**config.mk**
```make
export PLATFORM = asap7
export DESIGN_NAME = iterative_alu
export DESIGN_NICKNAME = d
export VERILOG_FILES = /design/src/rtl/iterative_alu.sv
export SDC_FILE = /design/constraint.sdc
export NUM_CORES = 1
export LEC_CHECK = 0
export ABC_AREA = 1
export BUFFER_PORTS_ARGS = -buffer_cell BUFx2_ASAP7_75t_R
export CAP_MARGIN = 10
export CORE_ASPECT_RATIO = 1.2
export CORE_MARGIN = 2
export CORE_UTILIZATION = 33
export CORNER = TC
export CTS_BUF_LIST = BUFx8_ASAP7_75t_R
export CTS_CLUSTER_DIAMETER = 5
export DETAILED_ROUTE_END_ITERATION = 10
export GPL_TIMING_DRIVEN = 0
export PLACE_DENSITY_LB_ADDON = 0.05
export SYNTH_ARGS = -nofsm -noshare
export SYNTH_HDL_FRONTEND = slang
export SYNTH_SLANG_ARGS = --single-unit
```
**constraint.sdc**
```tcl
# times in ps, capacitances in fF
create_clock -name i_clk -period 370 [get_ports i_clk]
set_input_delay 74 -clock i_clk [delete_from_list [all_inputs] [get_ports i_clk]]
set_output_delay 74 -clock i_clk [all_outputs]
set_load 0.5 [all_outputs]
```
**src/rtl/iterative_alu.sv**
```systemverilog
`default_nettype none
// +----------------------------------------------------------------------------+
// | Module  : iterative_alu                                                    |
// | Brief   : Handshaked XLEN-wide RV32I ALU with iterative RV32M mul/div,     |
// |           the latter compiled in only when ALU_MULDIV_EN is defined.       |
// | Revision: 1.0 - initial release                                            |
// +----------------------------------------------------------------------------+
module iterative_alu #(
    parameter int XLEN = 32
) (
    input  logic            i_clk,
    input  logic            i_rst_n,
    input  logic            i_valid,
    output logic            o_ready,
    input  logic [4:0]      i_operation,
    input  logic [XLEN-1:0] i_operand1,
    input  logic [XLEN-1:0] i_operand2,
    output logic            o_valid,
    input  logic            i_ready,
    output logic [XLEN-1:0] o_result,
    output logic            o_zero
);

    localparam int c_SHAMT_W = $clog2(XLEN);

    localparam logic [4:0] c_OP_ADD  = 5'd0;
    localparam logic [4:0] c_OP_SUB  = 5'd1;
    localparam logic [4:0] c_OP_AND  = 5'd2;
    localparam logic [4:0] c_OP_OR   = 5'd3;
    localparam logic [4:0] c_OP_XOR  = 5'd4;
    localparam logic [4:0] c_OP_SLL  = 5'd5;
    localparam logic [4:0] c_OP_SRL  = 5'd6;
    localparam logic [4:0] c_OP_SRA  = 5'd7;
    localparam logic [4:0] c_OP_SLT  = 5'd8;
    localparam logic [4:0] c_OP_SLTU = 5'd9;

    localparam logic [1:0] c_ST_IDLE = 2'd0;
    localparam logic [1:0] c_ST_DONE = 2'd2;
`ifdef ALU_MULDIV_EN
    localparam logic [1:0] c_ST_CALC = 2'd1;
    localparam logic [c_SHAMT_W-1:0] c_LAST_ITER = c_SHAMT_W'(XLEN - 1);
`endif

    logic [1:0]           r_state;
    logic [1:0]           w_state_nxt;
    logic [XLEN-1:0]      r_result;
    logic [XLEN-1:0]      w_alu_result;
    logic [XLEN-1:0]      w_accept_result;
    logic [c_SHAMT_W-1:0] w_shamt;
    logic                 w_accept;
    logic                 w_start_calc;

    assign w_shamt  = i_operand2[c_SHAMT_W-1:0];
    assign w_accept = (r_state == c_ST_IDLE) && i_valid;

    always_comb begin
        w_alu_result = '0;
        case (i_operation)
            c_OP_ADD:  w_alu_result = i_operand1 + i_operand2;
            c_OP_SUB:  w_alu_result = i_operand1 - i_operand2;
            c_OP_AND:  w_alu_result = i_operand1 & i_operand2;
            c_OP_OR:   w_alu_result = i_operand1 | i_operand2;
            c_OP_XOR:  w_alu_result = i_operand1 ^ i_operand2;
            c_OP_SLL:  w_alu_result = i_operand1 << w_shamt;
            c_OP_SRL:  w_alu_result = i_operand1 >> w_shamt;
            c_OP_SRA:  w_alu_result = $unsigned($signed(i_operand1) >>> w_shamt);
            c_OP_SLT:  w_alu_result = {{(XLEN-1){1'b0}}, $signed(i_operand1) < $signed(i_operand2)};
            c_OP_SLTU: w_alu_result = {{(XLEN-1){1'b0}}, i_operand1 < i_operand2};
            default:   w_alu_result = '0;
        endcase
    end

`ifdef ALU_MULDIV_EN
    // Codes 16..19 multiply, 20..23 divide; bit 2 splits mul from div.
    logic                 w_is_md, w_is_div;
    logic                 w_a_signed, w_b_signed, w_a_neg, w_b_neg;
    logic [XLEN-1:0]      w_a_mag, w_b_mag;
    logic                 w_div_zero, w_div_ovf;
    logic [XLEN-1:0]      w_special_result;
    logic [2:0]           r_op;
    logic                 r_neg_lo, r_neg_rem;
    logic [XLEN-1:0]      r_hi, r_lo, r_divisor;
    logic [c_SHAMT_W-1:0] r_count;
    logic [XLEN:0]        w_mul_sum, w_rem_sh, w_rem_diff;
    logic [XLEN-1:0]      w_hi_nxt, w_lo_nxt;
    logic [2*XLEN-1:0]    w_product, w_product_s;
    logic [XLEN-1:0]      w_quot, w_rem, w_final;

    assign w_is_md    = (i_operation[4:3] == 2'b10);
    assign w_is_div   = w_is_md && i_operation[2];
    assign w_a_signed = w_is_div ? ~i_operation[0] : (i_operation[1:0] != 2'b11);
    assign w_b_signed = w_is_div ? ~i_operation[0] : ~i_operation[1];
    assign w_a_neg    = w_a_signed && i_operand1[XLEN-1];
    assign w_b_neg    = w_b_signed && i_operand2[XLEN-1];
    assign w_a_mag    = w_a_neg ? -i_operand1 : i_operand1;
    assign w_b_mag    = w_b_neg ? -i_operand2 : i_operand2;

    assign w_div_zero = w_is_div && (i_operand2 == '0);
    assign w_div_ovf  = w_is_div && !i_operation[0] &&
                        (i_operand1 == {1'b1, {(XLEN-1){1'b0}}}) && (i_operand2 == '1);

    always_comb begin
        w_special_result = '0;
        if (w_div_zero)
            w_special_result = i_operation[1] ? i_operand1 : '1;
        else if (w_div_ovf)
            w_special_result = i_operation[1] ? '0 : i_operand1;
    end

    assign w_start_calc    = w_is_md && !w_div_zero && !w_div_ovf;
    assign w_accept_result = (w_div_zero || w_div_ovf) ? w_special_result : w_alu_result;

    // Multiply keeps {hi, lo} as a right-shifting product; divide keeps hi as
    // the partial remainder and shifts quotient bits into lo.
    assign w_mul_sum  = {1'b0, r_hi} + (r_lo[0] ? {1'b0, r_divisor} : '0);
    assign w_rem_sh   = {r_hi, r_lo[XLEN-1]};
    assign w_rem_diff = w_rem_sh - {1'b0, r_divisor};

    always_comb begin
        w_hi_nxt = w_mul_sum[XLEN:1];
        w_lo_nxt = {w_mul_sum[0], r_lo[XLEN-1:1]};
        if (r_op[2]) begin
            if (!w_rem_diff[XLEN]) begin
                w_hi_nxt = w_rem_diff[XLEN-1:0];
                w_lo_nxt = {r_lo[XLEN-2:0], 1'b1};
            end else begin
                w_hi_nxt = w_rem_sh[XLEN-1:0];
                w_lo_nxt = {r_lo[XLEN-2:0], 1'b0};
            end
        end
    end

    // Sign fix-up is taken from the last iteration's next values so the
    // result lands in the same edge as the final iteration.
    assign w_product   = {w_hi_nxt, w_lo_nxt};
    assign w_product_s = r_neg_lo ? -w_product : w_product;
    assign w_quot      = r_neg_lo ? -w_lo_nxt : w_lo_nxt;
    assign w_rem       = r_neg_rem ? -w_hi_nxt : w_hi_nxt;

    always_comb begin
        w_final = w_product_s[2*XLEN-1:XLEN];
        if (r_op[2])
            w_final = r_op[1] ? w_rem : w_quot;
        else if (r_op[1:0] == 2'b00)
            w_final = w_product_s[XLEN-1:0];
    end

    always_ff @(posedge i_clk or negedge i_rst_n) begin
        if (!i_rst_n) begin
            r_op      <= '0;
            r_neg_lo  <= 1'b0;
            r_neg_rem <= 1'b0;
            r_hi      <= '0;
            r_lo      <= '0;
            r_divisor <= '0;
            r_count   <= '0;
        end else if (w_accept) begin
            r_op      <= i_operation[2:0];
            r_neg_lo  <= w_a_neg ^ w_b_neg;
            r_neg_rem <= w_a_neg;
            r_hi      <= '0;
            r_lo      <= w_a_mag;
            r_divisor <= w_b_mag;
            r_count   <= '0;
        end else if (r_state == c_ST_CALC) begin
            r_hi    <= w_hi_nxt;
            r_lo    <= w_lo_nxt;
            r_count <= (r_count == c_LAST_ITER) ? '0 : r_count + 1'b1;
        end
    end
`else
    assign w_start_calc    = 1'b0;
    assign w_accept_result = w_alu_result;
`endif

    always_comb begin
        w_state_nxt = r_state;
        case (r_state)
            c_ST_IDLE: if (i_valid) w_state_nxt = w_start_calc ? 2'd1 : c_ST_DONE;
`ifdef ALU_MULDIV_EN
            c_ST_CALC: if (r_count == c_LAST_ITER) w_state_nxt = c_ST_DONE;
`endif
            c_ST_DONE: if (i_ready) w_state_nxt = c_ST_IDLE;
            default:   w_state_nxt = c_ST_IDLE;
        endcase
    end

    always_ff @(posedge i_clk or negedge i_rst_n) begin
        if (!i_rst_n) r_state <= c_ST_IDLE;
        else          r_state <= w_state_nxt;
    end

    always_ff @(posedge i_clk or negedge i_rst_n) begin
        if (!i_rst_n)
            r_result <= '0;
        else if (w_accept)
            r_result <= w_accept_result;
`ifdef ALU_MULDIV_EN
        else if ((r_state == c_ST_CALC) && (r_count == c_LAST_ITER))
            r_result <= w_final;
`endif
    end

    assign o_ready  = (r_state == c_ST_IDLE);
    assign o_valid  = (r_state == c_ST_DONE);
    assign o_result = r_result;
    assign o_zero   = (r_result == '0);

endmodule
`default_nettype wire

```
==> results of run 1 <==
-- synth_stat cells, types with 3 or more instances --
master	number
AO21x1	120
NOR2x2	10
XOR2x2	33
OAI22x1	7
OR2x2	14
BUFx4f	6
AND4x1	10
NOR3x1	18
NAND3x1	37
AND2x2	69
BUFx3	22
BUFx6f	6
AOI211x1	8
OA22x2	5
NOR2x1	262
AND3x1	31
AOI21x1	317
AOI22x1	8
NAND2x1	332
OA211x2	3
XNOR2x2	21
INVx1	234
OAI21x1	238
INVx2	12
BUFx2	69
NAND2x2	9
OR3x1	33
OA21x2	52
DFFASRHQNx1	33
INVx3	5
-- worst max path at each step --
stage / startpoint / endpoint / slack, ps / cells past startpoint
floorplan: i_operand1[1] / o_result[14] / 2 / 12
global placement: i_operand2[1] / o_result[12] / -112 / 13
detailed placement: i_operand2[1] / o_result[12] / -113 / 13
CTS: i_operand2[0] / o_result[0] / 0.6 / 11
global route: i_operand1[0] / o_result[14] / -4 / 14
finish: i_operand2[2] / o_result[3] / 3 / 9
-- per-layer routing --
layer  part of all wire [%]  vias to the layer above
M1                        -                     6944
M2                       37                    10900
M3                       54                      933
M4                      5.7                      125
M5                      3.2                        0
M6                        0                        0
M7                        0                        -
-- metrics by stage --
stage                     hold slack, ps  power, uW
after floorplan                     52.8        722
after global placement              62.8        884
after detailed placement            63.8        886
after CTS                           32.2        980
after global routing                32.2       1020
final                               34.3        983
-- power breakdown --
part / leakage (uW) / internal [uW] / switching [uW]
sequential: 0.00585 / 127 / 14.1
combinational: 0.158 / 254 / 502
clock: 0.00140 / 48.5 / 37.8
total: 0.165 / 429 / 554
-- cells by family after synthesis --
family	Yosys count
other	1
adders and majority gates	3
xor gates and xnor gates	56
buffers and inverters	359
and+or+nand+nor	829
DFF	33
AOI/OAI and AO/OA	764
-- state kept, by name (all words and copies together) (netlist names) --
signal,flops
o_result,32
r_state,1
-- worst max-delay path: cells and delay by family --
family,cells,cell delay (ps)
buffers and inverters,4,166
and+or+nand+nor,3,88
AOI/OAI and AO/OA,2,53
-- repair_timing --
action | in CTS | in global routing
cloned | 0 | 0
endpoints found under the setup margin | 28 | 24
resized for setup | 13 | 19
pin swaps | 12 | 14
setup buffers | 7 | 9
-- layout make-up --
| class | count | area (um2) | share of cell area (%) |
|---|---|---|---|
| buffer | 106 | 9.49 | 4.26 |
| clock buffer | 5 | 0.875 | 0.392 |
| clock inverter | 3 | 0.204 | 0.0916 |
| inverter | 253 | 11.6 | 5.21 |
| multi-input combinational | 1652 | 174 | 78.1 |
| sequential | 33 | 12.5 | 5.61 |
| tap | 200 | 5.83 | 2.62 |
| tie | 33 | 1.44 | 0.647 |
| timing repair buffer | 90 | 6.87 | 3.08 |
==> out/qor.yml, run 1 <==
fin_nets: 2249
grt_start_max_net_pins: 34
grt-ovfl-total: 0
gr-usage-all-layers_pct: 11.9
dpl.cell_count: 2351
worstSetupPathType: "primary input to register"
tightest_slew_ps: 155
cts_sinks: 33
cp_slowest_cell: "BUFx2"
syn_area_um2: 207
synth-compound-area-share_pct: 41.7
dp_slack_ps: -113
drtIter0Drc: 213
ir_drop_mv: 1.59
synth_comb_area_leader: "compound AO/OA/AOI/OAI gates"
synthDistinctLibCells: 45
arrival_ps: 396
final_cell_mix: "328 x NAND2x1, 317 x AOI21x1, 258 x NOR2x1, 238 x OAI21x1, 227 x INVx1"
fmaxAchievable_ghz: 2.72
p_leak_uw: 0.165
use_m2_pct: 25.0
fin_ws_ps: 2.52
htreeDepth: 2
powerDensity_nw_per_um2: 4410
syn_to_final_growth_pct: 7.93
crit_path_frequent_cell: "BUFx2"
wl_m4_um: 492
yosysSeqAreaShare_pct: 6.06
wl_um: 8650
slew_viol_final: 0
start_util_pct: 33.7
stdcell_count: 2375
synth-simple-area-share_pct: 37.7
antenna_left: 0
ys_top_cells_by_area: "AOI21x1 18%, NAND2x1 14%, OAI21x1 13%"
dieArea_um2: 843
maxCapViolCount: 0
r2r_setup_slack_ps: 39
routedWlPerCell_um: 3.64
wl_m3_um: 4700
firstDrtPassIters: 4
hold_path_class: "primary input to register"
drive_above_1_share_pct: 21.0
fillers: 3466
clock_path_buffers: 2
grt_pass1_wl_um: 11700
r2r_end: "o_result[26]"
port-buffer-count: 74
rsz0062_at_grt: "yes"
hold_depth: 2
min_from: "i_ready"
synth_top_area_share_pct: 17.9
dp_hpwl_um: 7640
finalCritPeriodShare_pct: 99.3
required_ps: 399
clk_latency_ps: 48
critPathLaunchType: "primary input"
ys_seq_elements: 33
fin_tns_setup_ps: 0
drt-m2-wl_um: 3180
hold_viol_final: 0
cts_tree: "built"
yosys.area_share.adder_pct: 0.261
rows: 100
r2r-start: "r_state[1]"
placed_cell_area_um2: 219
synthFlopType: "DFFASRHQNx1"
synth_cells: 2045
async_reset_ff_share_pct: 100
viasPerCell: 7.98
slew_headroom_pct: 51.6
fin_crit_ps: 367
grt_use_m3_pct: 27.6
syn_area_per_cell_um2: 0.101
fp.dieW_um: 26.8
grt_pass1_vias: 16400
slowest_delay_ps: 52
gp_congestion: 0.637
m4_usage_pct: 1.54
worstPathMaxFanout: 10
clock_skew_ps: 2.72
io_pins: 108
antenna_cells: 0
fin_util_pct: 36.3
synthXorXnorAreaFrac_pct: 4.36
cts_buffers: 5
holdPathEnd: "r_state[1]"
drcViolationCount: 0
fin_area_um2: 223
core_um2: 614
worst_setup_path_end_kind: "register"
yosysTopAreaCell: "AOI21x1"
crit_chain: "BUFx2 -> BUFx2 -> BUFx2 -> BUFx2 -> AND3x1 -> OR3x1 -> NAND2x1 -> AOI211x1 -> AOI21x1"
dieHeight_um: 31.4
busiest_layer: "M3"
status: "completed"
yosysWarnings: 1
setup_viol: 0
cts-root-buf: "BUFx8"
rr_worst_depth: 10
vias: 18900
postCtsHoldBufs: 0
path_clk_slew_ps: 15
final_common_cell: "NAND2x1"
(Power assumes the default switching activity.)
==> inputs of run 2 (changes only) <==
Settings changed: CORE_UTILIZATION 33 to 57.
==> run 2 against run 1 <==
Net effect: via count up 0.30%; routed wire length down 18%; setup slack worse by 2.0 ps; maximum frequency down 0.54%; critical path depth up 3; sequential share of layout area up 0.073 points; final area down 1.3%; sequential cell count unchanged; final cell count down 2.3%; first-iteration DRC count down 1.4%; critical path type unchanged.
==> out/qor.yml, run 2 (same netlist as run 1, synthesis figures left out) <==
status: "completed"
drcViolationCount: 0  # unchanged
slew_headroom_pct: 54.2  # +2.6 points
final_common_cell: "NAND2x1"
wl_um: 7100  # -18%
hold_viol_final: 0  # unchanged
finalCritPeriodShare_pct: 99.9  # +0.54 points
cts_sinks: 33  # unchanged
multi_input_area_um2: 174  # -0.20%
regArea_um2: 12.5  # unchanged
path_clk_slew_ps: 14  # about the same
antenna_left: 0  # unchanged
clk_latency_ps: 48  # about the same
power.total_uw: 968  # -1.4%
htreeDepth: 2  # unchanged
hold_ws_ps: 34.8  # +0.486 ps
rows: 76  # -24%
fin_tns_setup_ps: 0  # unchanged
dp_slack_ps: -91.6  # +21.3 ps
worstPathMaxFanout: 9  # -1
start_util_pct: 58.3  # +25 points
crit_path_frequent_cell: "AOI21x1"
cp_slowest_cell: "INVx1"
p_leak_uw: 0.162  # -1.5%
dieArea_um2: 531  # -37%
cp_top_family: "buffers and inverters"
clock_skew_ps: 2.72  # -0.00406 ps
viasPerCell: 8.19  # +2.7%
syn_to_final_growth_pct: 6.54
tightest_slew_ps: 147  # -8.30 ps
setup_viol: 0  # unchanged
antenna_cells: 0  # unchanged
firstDrtPassIters: 4  # unchanged
worstSetupPathType: "primary input to register"
fmaxAchievable_ghz: 2.71  # -0.54%
grt-ovfl-total: 0  # unchanged
drive_above_1_share_pct: 20.2  # -0.81 points
dieHeight_um: 24.9  # -21%
fin_util_pct: 62.1  # +26 points
fillers: 2303  # -34%
arrival_ps: 398  # +2 ps
critPathLaunchType: "primary input"
maxCapViolCount: 0  # unchanged
cts_tree: "built"
port-buffer-count: 74  # unchanged
crit_chain: "BUFx2 -> INVx3 -> NOR2x1 -> AND3x1 -> BUFx2 -> INVx1 -> NAND2x1 -> AO21x1 -> AOI21x1 -> NAND3x1 -> AOI21x1 -> AOI21x1"
cts_buffers: 5  # unchanged
required_ps: 399  # about the same
grt_pass1_wl_um: 10000  # -14%
slew_viol_final: 0  # unchanged
slowest_delay_ps: 57  # +5 ps
grt_start_max_net_pins: 34  # unchanged
path_buf_inv: 4  # unchanged
clock_path_buffers: 2  # unchanged
fin_crit_ps: 369  # +1.99 ps
core_um2: 355  # -42%
fin_nets: 2242  # -0.31%
io_pins: 108  # unchanged
fp.dieW_um: 21.4  # -20%
vias: 19000  # +0.30%
gr-usage-all-layers_pct: 15.6  # +3.7 points
grt_pass1_vias: 16500  # +0.84%
ir_drop_mv: 1.51  # -5.4%
largest_reg_flops: 32  # unchanged
drtIter0Drc: 210  # -1.4%
worst_setup_path_end_kind: "register"
postCtsHoldBufs: 0  # unchanged
cts-root-buf: "BUFx8"
dp_hpwl_um: 6310  # -17%
final_cell_mix: "332 x NAND2x1, 317 x AOI21x1, 260 x NOR2x1, 238 x OAI21x1, 233 x INVx1"
gp_congestion: 0.748  # +17%
hold_path_class: "primary input to register"
fin_ws_ps: 0.528  # -1.99 ps
routedWlPerCell_um: 3.06  # -16%
powerDensity_nw_per_um2: 4400  # -0.16%
-- run 2: cell count changes in the layout (fill, tap and decap cells not counted) --
cell and delta:
BUFx12f -2, BUFx2 +5, BUFx3 -8, BUFx4f -2
BUFx8 +1, INVx1 +6, INVx2 -6, INVx3 +1
INVx4 -2, NAND2x1 +4, NAND2x2 -4, NOR2x1 +2
NOR2x2 -2
-- run 2: worst reg2reg max path: stages (launching register included) --
cell,delay [ps]
DFFASRHQNx1,71
AND2x2,42
INVx1,52
AOI21x1,49
NAND2x1,24
NOR2x1,15
NAND2x1,16
NOR2x1,14
NAND3x1,23
AOI21x1,18
AOI21x1,14
-- run 2: worst paths after layout --
| kind | start | cells past startpoint | slack (ps) | to |
|---|---|---|---|---|
| worst max-delay path | i_operation[0] | 12 | 0.5 | o_result[0] |
| worst min-delay path | i_ready | 2 | 35 | r_state[1] |
| worst max register to register | r_state[1] | 10 | 14 | o_result[26] |
| worst min register to register | r_state[1] | 1 | 63 | r_state[1] |
| max in group asynchronous | i_rst_n | 1 | 289 | o_result[8] |
| min in group asynchronous | i_rst_n | 1 | 44 | o_result[29] |
-- run 2: where the power goes --
| group | switching, uW | internal (uW) |
|---|---|---|
| clock network | 35.7 | 56.3 |
| logic | 485 | 251 |
| registers | 14.0 | 127 |
| total | 534 | 434 |
-- run 2: layout make-up --
type,instances,share of cell area (%)
tie,33,0.656
multi-input combinational,1652,78.9
sequential,33,5.68
clock buffer,6,0.477
inverter,253,5.23
timing repair buffer,84,2.88
tap,152,2.01
buffer,105,4.06
clock inverter,2,0.0530
-- run 2: metal layers --
layer  vias up  wire (um)  part of all wire [%]  GRT usage (%)
M3        1441       3700                    52           35.2
M2       10400       2190                    31           31.4
M1        6928          -                     -              -
M5           4        431                   6.1           5.93
M7           -          9                  0.13          0.180
M4         231        764                    11           2.26
M6           2          1                 0.014              0
-- run 2: per-stage QoR --
stage | instance area, um2 | instances
2_1_floorplan | 208 | 2077
3_3_place_gp | 218 | 2303
3_5_place_dp | 218 | 2303
4_1_cts | 219 | 2314
5_1_grt | 220 | 2320
6_report | 220 | 2320
-- run 2: repair_timing --
| action | in CTS | in global routing |
|---|---|---|
| gates resized for setup | 2 | 5 |
| setup endpoints to repair | 16 | 13 |
| pin swaps | 7 | 8 |
| setup buffers | 4 | 6 |
